File: src/rtl/uart_program_loader_if.sv
// Byte stream from the debug UART receiver and the write port toward the
// instruction RAM, bundled for the program loader.
interface uart_program_loader_if #(
  parameter int unsigned RAM_WIDTH = 32
);
  logic [7:0]           rx_data;
  logic                 rx_done;
  logic [RAM_WIDTH-1:0] ram_addr;
  logic [RAM_WIDTH-1:0] ram_data;
  logic                 ram_we;

  modport master (
    input  rx_data, rx_done,
    output ram_addr, ram_data, ram_we
  );

  modport slave (
    output rx_data, rx_done,
    input  ram_addr, ram_data, ram_we
  );
endinterface

File: src/rtl/uart_program_loader.sv
// Assembles big-endian UART bytes into 32-bit instructions and writes them to
// consecutive instruction-RAM words until the halt instruction is stored.
module uart_program_loader #(
  parameter int unsigned RAM_WIDTH   = 32,
  parameter int unsigned RAM_DEPTH   = 2048,
  parameter logic [5:0]  HALT_OPCODE = 6'b111111
) (
  input  logic                  clka,
  input  logic                  reset,
  input  logic                  load_en,
  input  logic                  clear,
  uart_program_loader_if.master bus,
  output logic                  loading,
  output logic                  load_done,
  output logic                  load_error,
  output logic [RAM_WIDTH-1:0]  word_count
);

  typedef enum logic [2:0] {IDLE, RECV, SETUP, WRITE, HOLD, DONE, ERROR} state_t;

  localparam logic [RAM_WIDTH-1:0] LAST_ADDR = RAM_WIDTH'(RAM_DEPTH - 1);

  state_t      state;
  logic [1:0]  byte_cnt;
  logic [23:0] shift_q;

  // The byte assembler keeps running during SETUP/WRITE/HOLD so that a sender
  // streaming without gaps never loses a byte to the write sequence.
  logic assembling;
  assign assembling = (state == RECV) || (state == SETUP) ||
                      (state == WRITE) || (state == HOLD);

  // NOTE: every register here is assigned with <= so all updates in one edge
  // see the same pre-edge values; mixing in = would make results order-dependent.
  always_ff @(posedge clka or posedge reset) begin
    if (reset) begin
      state        <= IDLE;
      byte_cnt     <= 2'd0;
      shift_q      <= '0;
      bus.ram_addr <= '0;
      bus.ram_data <= '0;
      bus.ram_we   <= 1'b0;
      loading      <= 1'b0;
      load_done    <= 1'b0;
      load_error   <= 1'b0;
      word_count   <= '0;
    end else begin
      if (assembling && bus.rx_done) begin
        shift_q  <= {shift_q[15:0], bus.rx_data};
        byte_cnt <= byte_cnt + 2'd1;
      end

      case (state)
        IDLE: begin
          if (load_en) begin
            state        <= RECV;
            loading      <= 1'b1;
            byte_cnt     <= 2'd0;
            bus.ram_addr <= '0;
            word_count   <= '0;
          end
        end
        RECV: begin
          if (bus.rx_done && byte_cnt == 2'd3) begin
            bus.ram_data <= RAM_WIDTH'({shift_q, bus.rx_data});
            state        <= SETUP;
          end
        end
        SETUP: begin
          bus.ram_we <= 1'b1;
          state      <= WRITE;
        end
        WRITE: begin
          bus.ram_we <= 1'b0;
          state      <= HOLD;
        end
        HOLD: begin
          word_count <= word_count + RAM_WIDTH'(1);
          if (bus.ram_data[RAM_WIDTH-1 -: 6] == HALT_OPCODE) begin
            state     <= DONE;
            loading   <= 1'b0;
            load_done <= 1'b1;
          end else if (bus.ram_addr == LAST_ADDR) begin
            // RAM is full and no halt arrived: the program cannot fit.
            state      <= ERROR;
            loading    <= 1'b0;
            load_error <= 1'b1;
          end else begin
            bus.ram_addr <= bus.ram_addr + RAM_WIDTH'(1);
            state        <= RECV;
          end
        end
        DONE: begin
          if (clear) begin
            load_done <= 1'b0;
            state     <= IDLE;
          end
        end
        ERROR: begin
          if (clear) begin
            load_error <= 1'b0;
            state      <= IDLE;
          end
        end
        default: state <= IDLE;
      endcase
    end
  end

endmodule

File: src/flat_wrapper.sv
// flat-port wrapper written by rule: the top's interface ports become plain ports
module uart_program_loader_flat 
#(
  parameter int unsigned RAM_WIDTH   = 32,
  parameter int unsigned RAM_DEPTH   = 2048,
  parameter logic [5:0]  HALT_OPCODE = 6'b111111
)
  (clka, reset, load_en, clear, loading, load_done, load_error, word_count, bus_rx_data, bus_rx_done, bus_ram_addr, bus_ram_data, bus_ram_we);
  uart_program_loader_if #(.RAM_WIDTH(RAM_WIDTH)) bus_i ();
  input  logic clka;
  input  logic reset;
  input  logic load_en;
  input  logic clear;
  output logic loading;
  output logic load_done;
  output logic load_error;
  output logic [RAM_WIDTH-1:0] word_count;
  input wire logic [$bits(bus_i.rx_data)-1:0] bus_rx_data;
  input wire logic [$bits(bus_i.rx_done)-1:0] bus_rx_done;
  output wire logic [$bits(bus_i.ram_addr)-1:0] bus_ram_addr;
  output wire logic [$bits(bus_i.ram_data)-1:0] bus_ram_data;
  output wire logic [$bits(bus_i.ram_we)-1:0] bus_ram_we;
  assign bus_i.rx_data = bus_rx_data;
  assign bus_i.rx_done = bus_rx_done;
  assign bus_ram_addr = bus_i.ram_addr;
  assign bus_ram_data = bus_i.ram_data;
  assign bus_ram_we = bus_i.ram_we;
  uart_program_loader #(.RAM_WIDTH(RAM_WIDTH), .RAM_DEPTH(RAM_DEPTH), .HALT_OPCODE(HALT_OPCODE)) u_core (.clka(clka), .reset(reset), .load_en(load_en), .clear(clear), .bus(bus_i), .loading(loading), .load_done(load_done), .load_error(load_error), .word_count(word_count));
endmodule
File: config.mk
export PLATFORM = ihp-sg13g2
export DESIGN_NAME = uart_program_loader_flat
export DESIGN_NICKNAME = d
export VERILOG_FILES = /design/src/rtl/uart_program_loader_if.sv /design/src/rtl/uart_program_loader.sv /design/src/flat_wrapper.sv
export SDC_FILE = /design/constraint.sdc
export NUM_CORES = 1
export LEC_CHECK = 0
export ABC_AREA = 1
export BUFFER_PORTS_ARGS = -buffer_cell sg13g2_buf_4
export CORE_MARGIN = 20
export CORE_UTILIZATION = 30
export CTS_CLUSTER_SIZE = 7
export DETAILED_ROUTE_END_ITERATION = 7
export REMOVE_ABC_BUFFERS = 1
export SLEW_MARGIN = 20
export SYNTH_ARGS = -nofsm -noshare
export SYNTH_HDL_FRONTEND = slang
export SYNTH_SLANG_ARGS = --single-unit
export TNS_END_PERCENT = 1
File: constraint.sdc
create_clock -name clka -period 2.6 [get_ports clka]
set_clock_uncertainty 0.1 [all_clocks]
set_input_delay 0.13 -clock clka [delete_from_list [all_inputs] [get_ports clka]]
set_output_delay 0.13 -clock clka [all_outputs]
set_load 0.01 [all_outputs]
==> results.sh, run 1 <==
export IMPL_synth_seq_cells=129
export IMPL_final_critical_path_setup_slack_ps=97.0
export IMPL_clk_path_buf_depth=3
export IMPL_antenna_cells=0
export IMPL_ant_nets=0
export IMPL_post_synth_cell_area_avg_um2=15.9
export IMPL_place_congestion=0.526
export IMPL_power_density_cell_area_nw_per_um2=483
export IMPL_tightestPinTransition_ps=363
export IMPL_dpl_hpwl_mm=16.4
export IMPL_detailedRoute_firstPassIterationCount=4
export IMPL_tritoncts_num_sinks=129
export IMPL_seq_area_frac_synth=0.580
export IMPL_yosys_warnings=1
export IMPL_cts_root_buf="sg13g2_buf_8"
export IMPL_fmax_mhz=400
export IMPL_clkLatencyLatePin_ps=360
export IMPL_arrival_ps=2640
export IMPL_worst_ep_required_time_ps=2740
export IMPL_timing_final_crit_share=0.963
export IMPL_tritoncts_clock_tree="done"
export IMPL_cpLargestDelayFamily="buffers and inverters"
export IMPL_crit_buf_inv=17
export IMPL_detail_route_drc_violations=0
export IMPL_setup_violations_final=0
export IMPL_finalCriticalPeriod_ps=2500
export IMPL_drv_slew=0
export IMPL_hold_class="input pin to register"
export IMPL_initial_utilization=0.310
export IMPL_grt_pass1_vias=5301
export IMPL_net_switching_power_mw=1.50
export IMPL_run_status="complete, but fails checks"
export IMPL_port_buffer_count=112
export IMPL_regToRegStartpoint="u_core.word_count[0]"
export IMPL_clkPwrFrac=0.360
export IMPL_fp_row_count=49
export IMPL_sw_frac_of_total=0.211
export IMPL_grt_antenna_before_repair=0
export IMPL_crit_top_cell="sg13g2_buf_1"
export IMPL_tritoncts_num_buffers=49
export IMPL_grt_start_max_net_pins=17
export IMPL_clkSlewWorstSetupHoldPaths_ps=20
export IMPL_drt_vias_per_instance=5.63
export IMPL_min_delay_worst_endpoint="u_core.state[1]"
export IMPL_dpl_cell_count=829
export IMPL_ioPinCount=113
export IMPL_synth_lib_cells_used_distinct=28
export IMPL_cts_max_level=5
export IMPL_critical_path_max_stage_delay_ps=210
export IMPL_stdcell_count=924
export IMPL_chipHeight_um=231
export IMPL_aggregate_global_route_resource_usage=0.0549
export IMPL_power_share_combinational=0.150
export IMPL_crit_reg2reg_capture="u_core.word_count[12]"
export IMPL_maxSlewHeadroom=0.855
export IMPL_unrepaired_setup_endpoints_after_global_routing="yes"
export IMPL_timing_critical_path_from_type="register"
export IMPL_detailedPlace_worstSlack_ps=112
export IMPL_routed_wire_length_per_instance_um=24.0
export IMPL_power_share_sequential=0.491
export IMPL_syn_to_final_growth_pct=34.7
export IMPL_cp_cell_sequence="nand3_1 -> nor3_2 -> nand4_1 -> nor3_2 -> nand4_1 -> buf_1 -> buf_1 -> buf_1 -> buf_1 -> buf_1 -> buf_1 -> buf_1 -> buf_1 -> buf_1 -> buf_1 -> buf_1 -> buf_1 -> buf_1 -> buf_1 -> buf_1 -> buf_1 -> buf_1 -> nand3_1 -> o21ai_1"
export IMPL_finalHoldViolCount=0
export IMPL_n_tap_cell=0
export IMPL_post_synth_inst_count=684
export IMPL_r2r_cells=24
export IMPL_drt_initial_violations=197
export IMPL_slowest_stage="sg13g2_nand4_1"
export IMPL_detailroute_via_count=5205
export IMPL_min_delay_startpoint="load_en"
export IMPL_power_ir_vdd_worst_v=0.0180
export IMPL_fanout_violations=1
export IMPL_cap_violations=0
export IMPL_path_class="register to register"
export IMPL_holdPathStages=4
export IMPL_synth_cell_area_um2=10900
export IMPL_crit_path_max_fo=5
export IMPL_worst_r2r_setup_slack_ps=100
export IMPL_global_route_overflow_total=0
export IMPL_internal_power_mw=5.59
export IMPL_design_core_area_um2=35200
export IMPL_end_kind="register"
export IMPL_fraction_of_layout_cells_with_a_size_suffix_above_1=0.215
export IMPL_static_leakage_power_nw=1380
export IMPL_total_die_area_um2=53200
export IMPL_routed_wirelength_mm=22.2
export IMPL_chipWidth_um=231
export IMPL_nets=938
export IMPL_wire_length_of_the_first_global_routing_pass_mm=34.3
export IMPL_failed_checks="fanout limit"
-- repair_timing --
item                                    4_1_cts  5_1_grt
hold buffers                                 10        0
endpoints found under the hold margin        21        0
resized for setup                             0        2
setup buffers                                 0       36
endpoints found under the setup margin        0        7
-- placed cells by master, fill, tap and decap left out, types with 31 or more instances in the layout --
cell type,n
sg13g2_buf_4,112
sg13g2_buf_8,33
sg13g2_nand3_1,56
sg13g2_o21ai_1,99
sg13g2_nor2_1,31
sg13g2_dfrbpq_1,127
sg13g2_nand2_1,131
sg13g2_buf_1,88
sg13g2_inv_1,110
-- power groups by stage --
stage / clock network [mW] / registers (mW) / logic (mW)
6_report: 2.55 / 3.48 / 1.06
5_1_grt: 2.70 / 3.52 / 1.21
4_1_cts: 2.60 / 3.49 / 1.08
3_5_place_dp: 0 / 3.50 / 1.07
3_3_place_gp: 0 / 3.50 / 1.05
2_1_floorplan: 0 / 3.51 / 0.498
-- flip-flops by register name, summed over array words and instances, names as in the netlist --
name,cells
u_core.bus.ram_addr,32
u_core.bus.ram_data,32
u_core.bus.ram_we,1
u_core.byte_cnt,2
u_core.load_done,1
u_core.load_error,1
u_core.loading,1
u_core.shift_q,24
u_core.state,3
u_core.word_count,32
-- per-stage QoR --
| step | power (mW) | hold slack (ps) | utilization | TNS (ps) | area, um^2 |
|---|---|---|---|---|---|
| floorplan | 4.01 | 109 | - | -5620 | 10700 |
| global placement | 4.55 | 177 | 0.362 | 0 | 12800 |
| detailed placement | 4.57 | 181 | 0.362 | 0 | 12800 |
| CTS | 7.17 | 43.8 | 0.410 | 0 | 14400 |
| global route | 7.44 | 64.4 | 0.417 | -658 | 14700 |
| finish | 7.09 | 42.8 | 0.417 | 0 | 14700 |
-- Yosys cell counts, drive strengths merged --
library cell  instances  share of area
nand2               138          0.094
inv                 111          0.056
nand3                56          0.047
nand3b                1         0.0012
nor2                 36          0.026
xor2                  1         0.0013
a21o                  3         0.0035
mux2                  6          0.010
nand2b                5         0.0047
nor4                  3         0.0030
and2                  1        0.00083
a22oi                 3         0.0030
and3                  3         0.0035
a21oi                15          0.012
nand4                14          0.014
o21ai                99          0.082
or2                   1        0.00083
nor2b                 3         0.0028
buf                  24          0.017
dfrbpq              129           0.58
nor3                 32          0.037
-- kinds of logic (layout without fill, tap and decap cells) --
family,after synthesis,in the layout,share of synthesized area
AO/OA/AOI/OAI,120,120,0.101
AND/OR/NAND/NOR,293,293,0.234
multiplexers,6,6,0.00999
flip-flops,129,129,0.580
XOR/XNOR,1,1,0.00133
buffers and inverters,135,375,0.0732
-- per-layer routing --
layer	global-route usage	up-vias	wire length, um
Metal5	0	-	3
Metal4	0	3	430
Metal3	0.0930	72	10400
Metal2	0.130	2324	11300
Metal1	-	2806	-
-- cell type report --
type	count	area, um^2
inverter	111	608
clock buffer	49	1500
sequential	129	6320
clock inverter	1	5.44
multi-input combinational	420	3780
fill	2191	20500
timing repair buffer	214	2460
-- worst max-delay path by stage --
stage | start | endpoint | slack (ps) | cells after the start
final | u_core.word_count[0] | u_core.word_count[12] | 100 | 24
after detailed placement | u_core.word_count[0] | u_core.word_count[31] | 110 | 15
after global placement | u_core.word_count[0] | u_core.word_count[31] | 190 | 15
after global routing | u_core.word_count[0] | u_core.word_count[12] | -130 | 24
after floorplan | reset | u_core.bus.ram_addr[0] | -40 | 1
after CTS | u_core.word_count[0] | u_core.word_count[31] | 70 | 15
-- worst min-delay path, cell delays in order --
cell and delay (ps):
sg13g2_buf_4 60, sg13g2_or2_1 110, sg13g2_nand3_1 80, sg13g2_a22oi_1 80
Power figures use the tool's default switching activity.
==> inputs of run 2 (changes only) <==
ABC_AREA = default   (was 1)
CORE_UTILIZATION = 60   (was 30)
PLACE_DENSITY = 0.86   (was default)
clock period = 2.95 ns   (was 2.6 ns; I/O delays follow)
==> run 2 against run 1 <==
  * The run still ends with fanout limit unresolved
  * Non-clock buffer count fell by 31
  * Critical path depth fell by 18
  * Global-route usage rose by 4.6 points
  * Largest cell class unchanged
==> results.sh, run 2 <==
export IMPL_run_status="complete, but fails checks"
export IMPL_failed_checks="fanout limit"
export IMPL_cts_max_level=5
export IMPL_finalCriticalPeriod_ps=2010
export IMPL_power_density_cell_area_nw_per_um2=412
export IMPL_buffer_count_from_post_cts_setup_fixing=0
export IMPL_regToRegStartpoint="u_core.word_count[0]"
export IMPL_chipWidth_um=178
export IMPL_path_class="register to register"
export IMPL_ant_nets=0
export IMPL_grtUsagemetal3=0.145
export IMPL_chipHeight_um=178
export IMPL_fp_row_count=35
export IMPL_biggestRegsByFlops="u_core.bus.ram_addr (32), u_core.bus.ram_data (32), u_core.word_count (32)"
export IMPL_seq_area_frac_synth=0.549
export IMPL_synthFlopType="sg13g2_dfrbpq_1"
export IMPL_dpl_cell_count=763
export IMPL_maxSlewHeadroom=0.777
export IMPL_tightestPinTransition_ps=560
export IMPL_clk_path_buf_depth=3
export IMPL_finish_utilization=0.777
export IMPL_synth_cell_area_um2=11500
export IMPL_port_buffer_count=112
export IMPL_clkSlewWorstSetupHoldPaths_ps=40
export IMPL_worst_r2r_setup_slack_ps=940
export IMPL_r2r_cells=6
export IMPL_stdcell_count=824
export IMPL_ioPinCount=113
export IMPL_crit_path_max_fo=7
export IMPL_aggregate_global_route_resource_usage=0.101
export IMPL_cts_root_buf="sg13g2_buf_4"
export IMPL_most_common_library_cell_in_the_layout_ignoring_fill_and_taps="sg13g2_buf_4"
export IMPL_power_ir_vdd_worst_v=0.00794
export IMPL_tritoncts_num_sinks=129
export IMPL_timing_critical_path_from_type="register"
export IMPL_finalHoldViolCount=0
export IMPL_detailedRoute_firstPassIterationCount=4
export IMPL_static_leakage_power_nw=371
export IMPL_post_cts_resize_count=0
export IMPL_dr_wl_metal3_mm=9.96
export IMPL_post_synth_top_area_cell="sg13g2_dfrbpq_1"
export IMPL_synth_lib_cells_used_distinct=29
export IMPL_routed_wirelength_mm=23.6
export IMPL_end_kind="register"
export IMPL_crit_reg2reg_capture="u_core.word_count[24]"
export IMPL_yosys_warnings=1
export IMPL_globalRoute_busiestLayer="Metal2"
export IMPL_grt_pass1_vias=5459
export IMPL_cell_area_after_layout_um2=14200
export IMPL_drv_slew=0
export IMPL_setup_violations_final=0
export IMPL_timing_final_crit_share=0.680
export IMPL_arrival_ps=2210
export IMPL_routed_wire_length_per_instance_um=28.7
export IMPL_drt_vias_per_instance=6.70
export IMPL_grt_util_metal2=0.271
export IMPL_grt_metal4_usage=0.00157
export IMPL_antenna_cells=0
export IMPL_fmax_mhz=498
export IMPL_place_congestion=0.543
export IMPL_n_tap_cell=0
export IMPL_wl_metal2_mm=12.6
export IMPL_syn_to_final_growth_pct=23.5
export IMPL_fanout_violations=1
export IMPL_post_synth_cell_area_avg_um2=18.1
export IMPL_worst_ep_required_time_ps=3150
export IMPL_most_common_layout_cells="145 x sg13g2_buf_4, 129 x sg13g2_dfrbpq_1, 97 x sg13g2_o21ai_1, 61 x sg13g2_mux2_1, 59 x sg13g2_buf_1"
export IMPL_total_die_area_um2=31900
export IMPL_detail_route_drc_violations=0
export IMPL_grt_antenna_before_repair=0
export IMPL_unrepaired_setup_endpoints_after_global_routing="no"
export IMPL_clkLatencyLatePin_ps=420
export IMPL_detailroute_via_count=5517
export IMPL_drt_initial_violations=369
export IMPL_initial_utilization=0.629
export IMPL_metal4WireLength_mm=1.00
export IMPL_synthTopCellsByArea="sg13g2_dfrbpq_1 55%, sg13g2_mux2_1 9.6%, sg13g2_o21ai_1 7.6%, sg13g2_nand2_1 3.6%, sg13g2_buf_1 2.5%"
export IMPL_synth_seq_cells=129
export IMPL_tritoncts_num_buffers=49
export IMPL_nets=838
export IMPL_tritoncts_clock_tree="done"
export IMPL_grt_start_max_net_pins=17
export IMPL_fraction_of_layout_cells_with_a_size_suffix_above_1=0.199
export IMPL_design_core_area_um2=18300
export IMPL_dpl_instance_area_um2=13200
export IMPL_post_synth_inst_count=636
export IMPL_dpl_hpwl_mm=17.1
export IMPL_most_instantiated_cells_after_synthesis="129 x sg13g2_dfrbpq_1, 97 x sg13g2_o21ai_1, 61 x sg13g2_mux2_1"
export IMPL_hold_class="input pin to asynchronous set/reset pin"
export IMPL_area_share_of_the_leading_cell_type_in_the_synthesized_netlist=0.549
export IMPL_global_route_overflow_total=0
export IMPL_cap_violations=0
export IMPL_wire_length_of_the_first_global_routing_pass_mm=37.4
export IMPL_yosys_cell_count_top_type="sg13g2_dfrbpq_1"
export IMPL_fin_hold_ws_ps=62.0
-- run 2: cell families (layout without fill, tap and decap cells) --
kind of cell	count (synthesis)	in the layout	synth area share
buffers and inverters	67	255	0.0448
AND/OR/NAND/NOR	228	228	0.182
XOR/XNOR	6	6	0.00757
AO/OA/AOI/OAI	145	145	0.120
flip-flops	129	129	0.549
multiplexers	61	61	0.0962
-- run 2: final cells by class --
| class | count | area (um^2) |
|---|---|---|
| clock buffers | 49 | 856 |
| flip-flops and latches | 129 | 6320 |
| multi-input cells | 440 | 4670 |
| inverters | 22 | 120 |
| repair buffers | 183 | 2240 |
| clock inverters | 1 | 5.44 |
| fillers | 712 | 4070 |
-- run 2: worst max path at each step --
stage / start / end
after global placement: u_core.bus.ram_addr[2] / u_core.bus.ram_addr[28]
after global routing: u_core.bus.ram_addr[2] / u_core.bus.ram_addr[12]
final: u_core.word_count[0] / u_core.word_count[24]
after floorplan: u_core.byte_cnt[0] / u_core.bus.ram_data[0]
after CTS: u_core.word_count[0] / u_core.word_count[24]
after detailed placement: u_core.bus.ram_addr[2] / u_core.bus.ram_addr[12]
-- run 2: worst max-delay path: stages, from the launching register on --
cell             delay (ps)
sg13g2_dfrbpq_1         250
sg13g2_and4_1           270
sg13g2_nand4_1          400
sg13g2_nor4_1           490
sg13g2_a21oi_1          150
sg13g2_o21ai_1          140
sg13g2_o21ai_1           90
-- run 2: report_power, final --
part | total (mW) | internal, mW | switching, mW
Combinational | 1.25 | 0.697 | 0.549
Sequential | 3.29 | 3.04 | 0.250
Clock | 1.32 | 0.805 | 0.514
-- run 2: through the flow --
step,power [mW],setup slack [ps],setup TNS (ps)
final,5.85,943,0
after global routing,6.10,775,0
after CTS,5.85,1020,0
after detailed placement,4.54,1020,0
after global placement,4.48,1080,0
after floorplan,3.98,-138,-4430
-- run 2: timing repair --
item | in CTS | in global routing
hold endpoints to repair | 23 | 0
hold buffers | 11 | 0
setup endpoints to repair | 0 | 0
-- run 2: metal layers --
layer,up-vias,part of all wire
Metal5,-,0.00093
Metal4,3,0.042
Metal3,208,0.42
Metal2,2574,0.53
Metal1,2732,-
==> inputs of run 3 (changes only) <==
CORE_UTILIZATION = 51   (was 60)
PLACE_DENSITY = 0.78   (was 0.86)
clock period = 1.73 ns   (was 2.95 ns; I/O delays follow)
==> run 3 against run 2 <==
  * Fmax increased by 23%
  * Cell count increased by 4.4%
  * Critical path depth increased by 1
  * Die area increased by 14%
  * Largest cell class unchanged
  * The run still ends with fanout limit unresolved
  * Sequential power increased by 71%
  * Highest routed layer is now Metal4
  * Global-route usage decreased by 1.1 points
==> results.sh, run 3 (same netlist as run 2, synthesis figures left out) <==
export IMPL_run_status="complete, but fails checks"
export IMPL_failed_checks="fanout limit"
export IMPL_most_common_library_cell_in_the_layout_ignoring_fill_and_taps="sg13g2_dfrbpq_1"
export IMPL_place_congestion=0.533
export IMPL_design_core_area_um2=22100
export IMPL_chipHeight_um=190
export IMPL_critPathLaunch="u_core.bus.ram_addr[3]"
export IMPL_cap_violations=0
export IMPL_aggregate_global_route_resource_usage=0.0902
export IMPL_regToRegStartpoint="u_core.bus.ram_addr[3]"
export IMPL_num_fill_cells=948
export IMPL_metal4WireLength_mm=1.12
export IMPL_r2r_cells=7
export IMPL_timing_final_crit_share=0.942
export IMPL_drt_initial_violations=343
export IMPL_worst_r2r_setup_slack_ps=100
export IMPL_n_tap_cell=0
export IMPL_initial_utilization=0.521
export IMPL_wl_metal2_mm=13.1
export IMPL_drt_vias_per_instance=6.57
export IMPL_chipWidth_um=190
export IMPL_fin_total_pwr_mw=11.7
export IMPL_dpl_hpwl_mm=18.4
export IMPL_worst_ep_required_time_ps=1880
export IMPL_crit_path_max_fo=5
export IMPL_cts_root_buf="sg13g2_buf_8"
export IMPL_fin_hold_ws_ps=167
export IMPL_detail_route_drc_violations=0
export IMPL_tritoncts_num_sinks=129
export IMPL_crit_reg2reg_capture="u_core.bus.ram_addr[22]"
export IMPL_unrepaired_setup_endpoints_after_global_routing="no"
export IMPL_tightestPinTransition_ps=392
export IMPL_clkLatencyLatePin_ps=370
export IMPL_timing_critical_path_from_type="register"
export IMPL_antenna_cells=0
export IMPL_dr_wl_metal3_mm=10.7
export IMPL_tritoncts_clock_tree="done"
export IMPL_timing_setup_tns_ps=0
export IMPL_finalCriticalPeriod_ps=1630
export IMPL_power_ir_vdd_worst_v=0.0153
export IMPL_ioPinCount=113
export IMPL_dpl_instance_area_um2=13500
export IMPL_path_class="register to register"
export IMPL_grt_antenna_before_repair=0
export IMPL_grt_pass1_vias=5564
export IMPL_cell_area_after_layout_um2=15200
export IMPL_biggestRegsByFlops="u_core.bus.ram_addr (32), u_core.bus.ram_data (32), u_core.word_count (32)"
export IMPL_clk_path_buf_depth=3
export IMPL_hold_class="input pin to asynchronous set/reset pin"
export IMPL_most_common_layout_cells="129 x sg13g2_dfrbpq_1, 113 x sg13g2_buf_4, 97 x sg13g2_o21ai_1, 84 x sg13g2_buf_1, 61 x sg13g2_mux2_1"
export IMPL_grt_start_max_net_pins=17
export IMPL_setup_violations_final=0
export IMPL_clkSlewWorstSetupHoldPaths_ps=30
export IMPL_syn_to_final_growth_pct=32.2
export IMPL_fanout_violations=1
export IMPL_detailedRoute_firstPassIterationCount=4
export IMPL_total_die_area_um2=36200
export IMPL_buffer_count_from_post_cts_setup_fixing=0
export IMPL_routed_wire_length_per_instance_um=29.0
export IMPL_drv_slew=0
export IMPL_finalHoldViolCount=0
export IMPL_maxSlewHeadroom=0.844
export IMPL_static_leakage_power_nw=572
export IMPL_end_kind="register"
export IMPL_routed_wirelength_mm=24.9
export IMPL_detailroute_via_count=5651
export IMPL_fmax_mhz=614
export IMPL_global_route_overflow_total=0
export IMPL_port_buffer_count=112
export IMPL_fraction_of_layout_cells_with_a_size_suffix_above_1=0.207
export IMPL_tritoncts_num_buffers=49
export IMPL_wire_length_of_the_first_global_routing_pass_mm=37.9
export IMPL_power_density_cell_area_nw_per_um2=768
export IMPL_nets=874
export IMPL_fp_row_count=39
export IMPL_arrival_ps=1780
export IMPL_register_area_um2=6320
export IMPL_multi_input_area_um2=4690
export IMPL_finish_utilization=0.689
export IMPL_cts_max_level=5
export IMPL_crit_path_end="u_core.bus.ram_addr[22]"
export IMPL_ant_nets=0
[run 3: cell types whose count changed in the layout (fill, tap and decap cells not counted), sizes merged]
cell	before	now
buf	221	256
dlygate4sd3	11	12
[run 3: worst min-delay path by stage]
| stage | endpoint | slack [ps] | cells past startpoint |
|---|---|---|---|
| 5_1_grt | u_core.bus.ram_data[6] | 170 | 3 |
| 2_1_floorplan | u_core.bus.ram_data[0] | 120 | 1 |
| 4_1_cts | u_core.bus.ram_data[6] | 150 | 3 |
| 6_report | u_core.bus.ram_data[6] | 170 | 3 |
| 3_5_place_dp | u_core.shift_q[1] | 190 | 2 |
| 3_3_place_gp | u_core.bus.ram_we | 180 | 2 |
[run 3: repair_timing]
item | in CTS | in global routing
endpoints found under the setup margin | 0 | 29
endpoints found under the hold margin | 26 | 0
hold buffers | 12 | 0
gates resized for setup | 0 | 5
[run 3: cell type report]
type	count	area share
Clock buffer	49	0.0989
Clock inverter	1	0.000358
Inverter	22	0.00787
Multi-Input combinational cell	440	0.309
Sequential cell	129	0.416
Timing Repair Buffer	219	0.169
[run 3: worst max-delay path: stages (launching register included)]
cell             delay [ps]
sg13g2_dfrbpq_1         220
sg13g2_and4_1           250
sg13g2_nand4_1          200
sg13g2_buf_1            140
sg13g2_nor3_1           260
sg13g2_nand4_1          170
sg13g2_o21ai_1          120
sg13g2_o21ai_1           50
[run 3: power by group]
group | switching [mW] | total, mW | internal, mW
clock | 1.09 | 3.82 | 2.74
combinational | 0.985 | 2.25 | 1.26
sequential | 0.418 | 5.61 | 5.20
[run 3: through the flow]
step | worst slack, ps | cells
2_1_floorplan | -1360 | 591
3_3_place_gp | 113 | 798
3_5_place_dp | 46.3 | 798
4_1_cts | 26.4 | 860
5_1_grt | 6.13 | 860
6_report | 101 | 860
[run 3: layer usage]
layer / track usage / part of all wire
Metal5: 0 / 0
Metal2: 0.232 / 0.53
Metal4: 0.00272 / 0.045
Metal3: 0.137 / 0.43
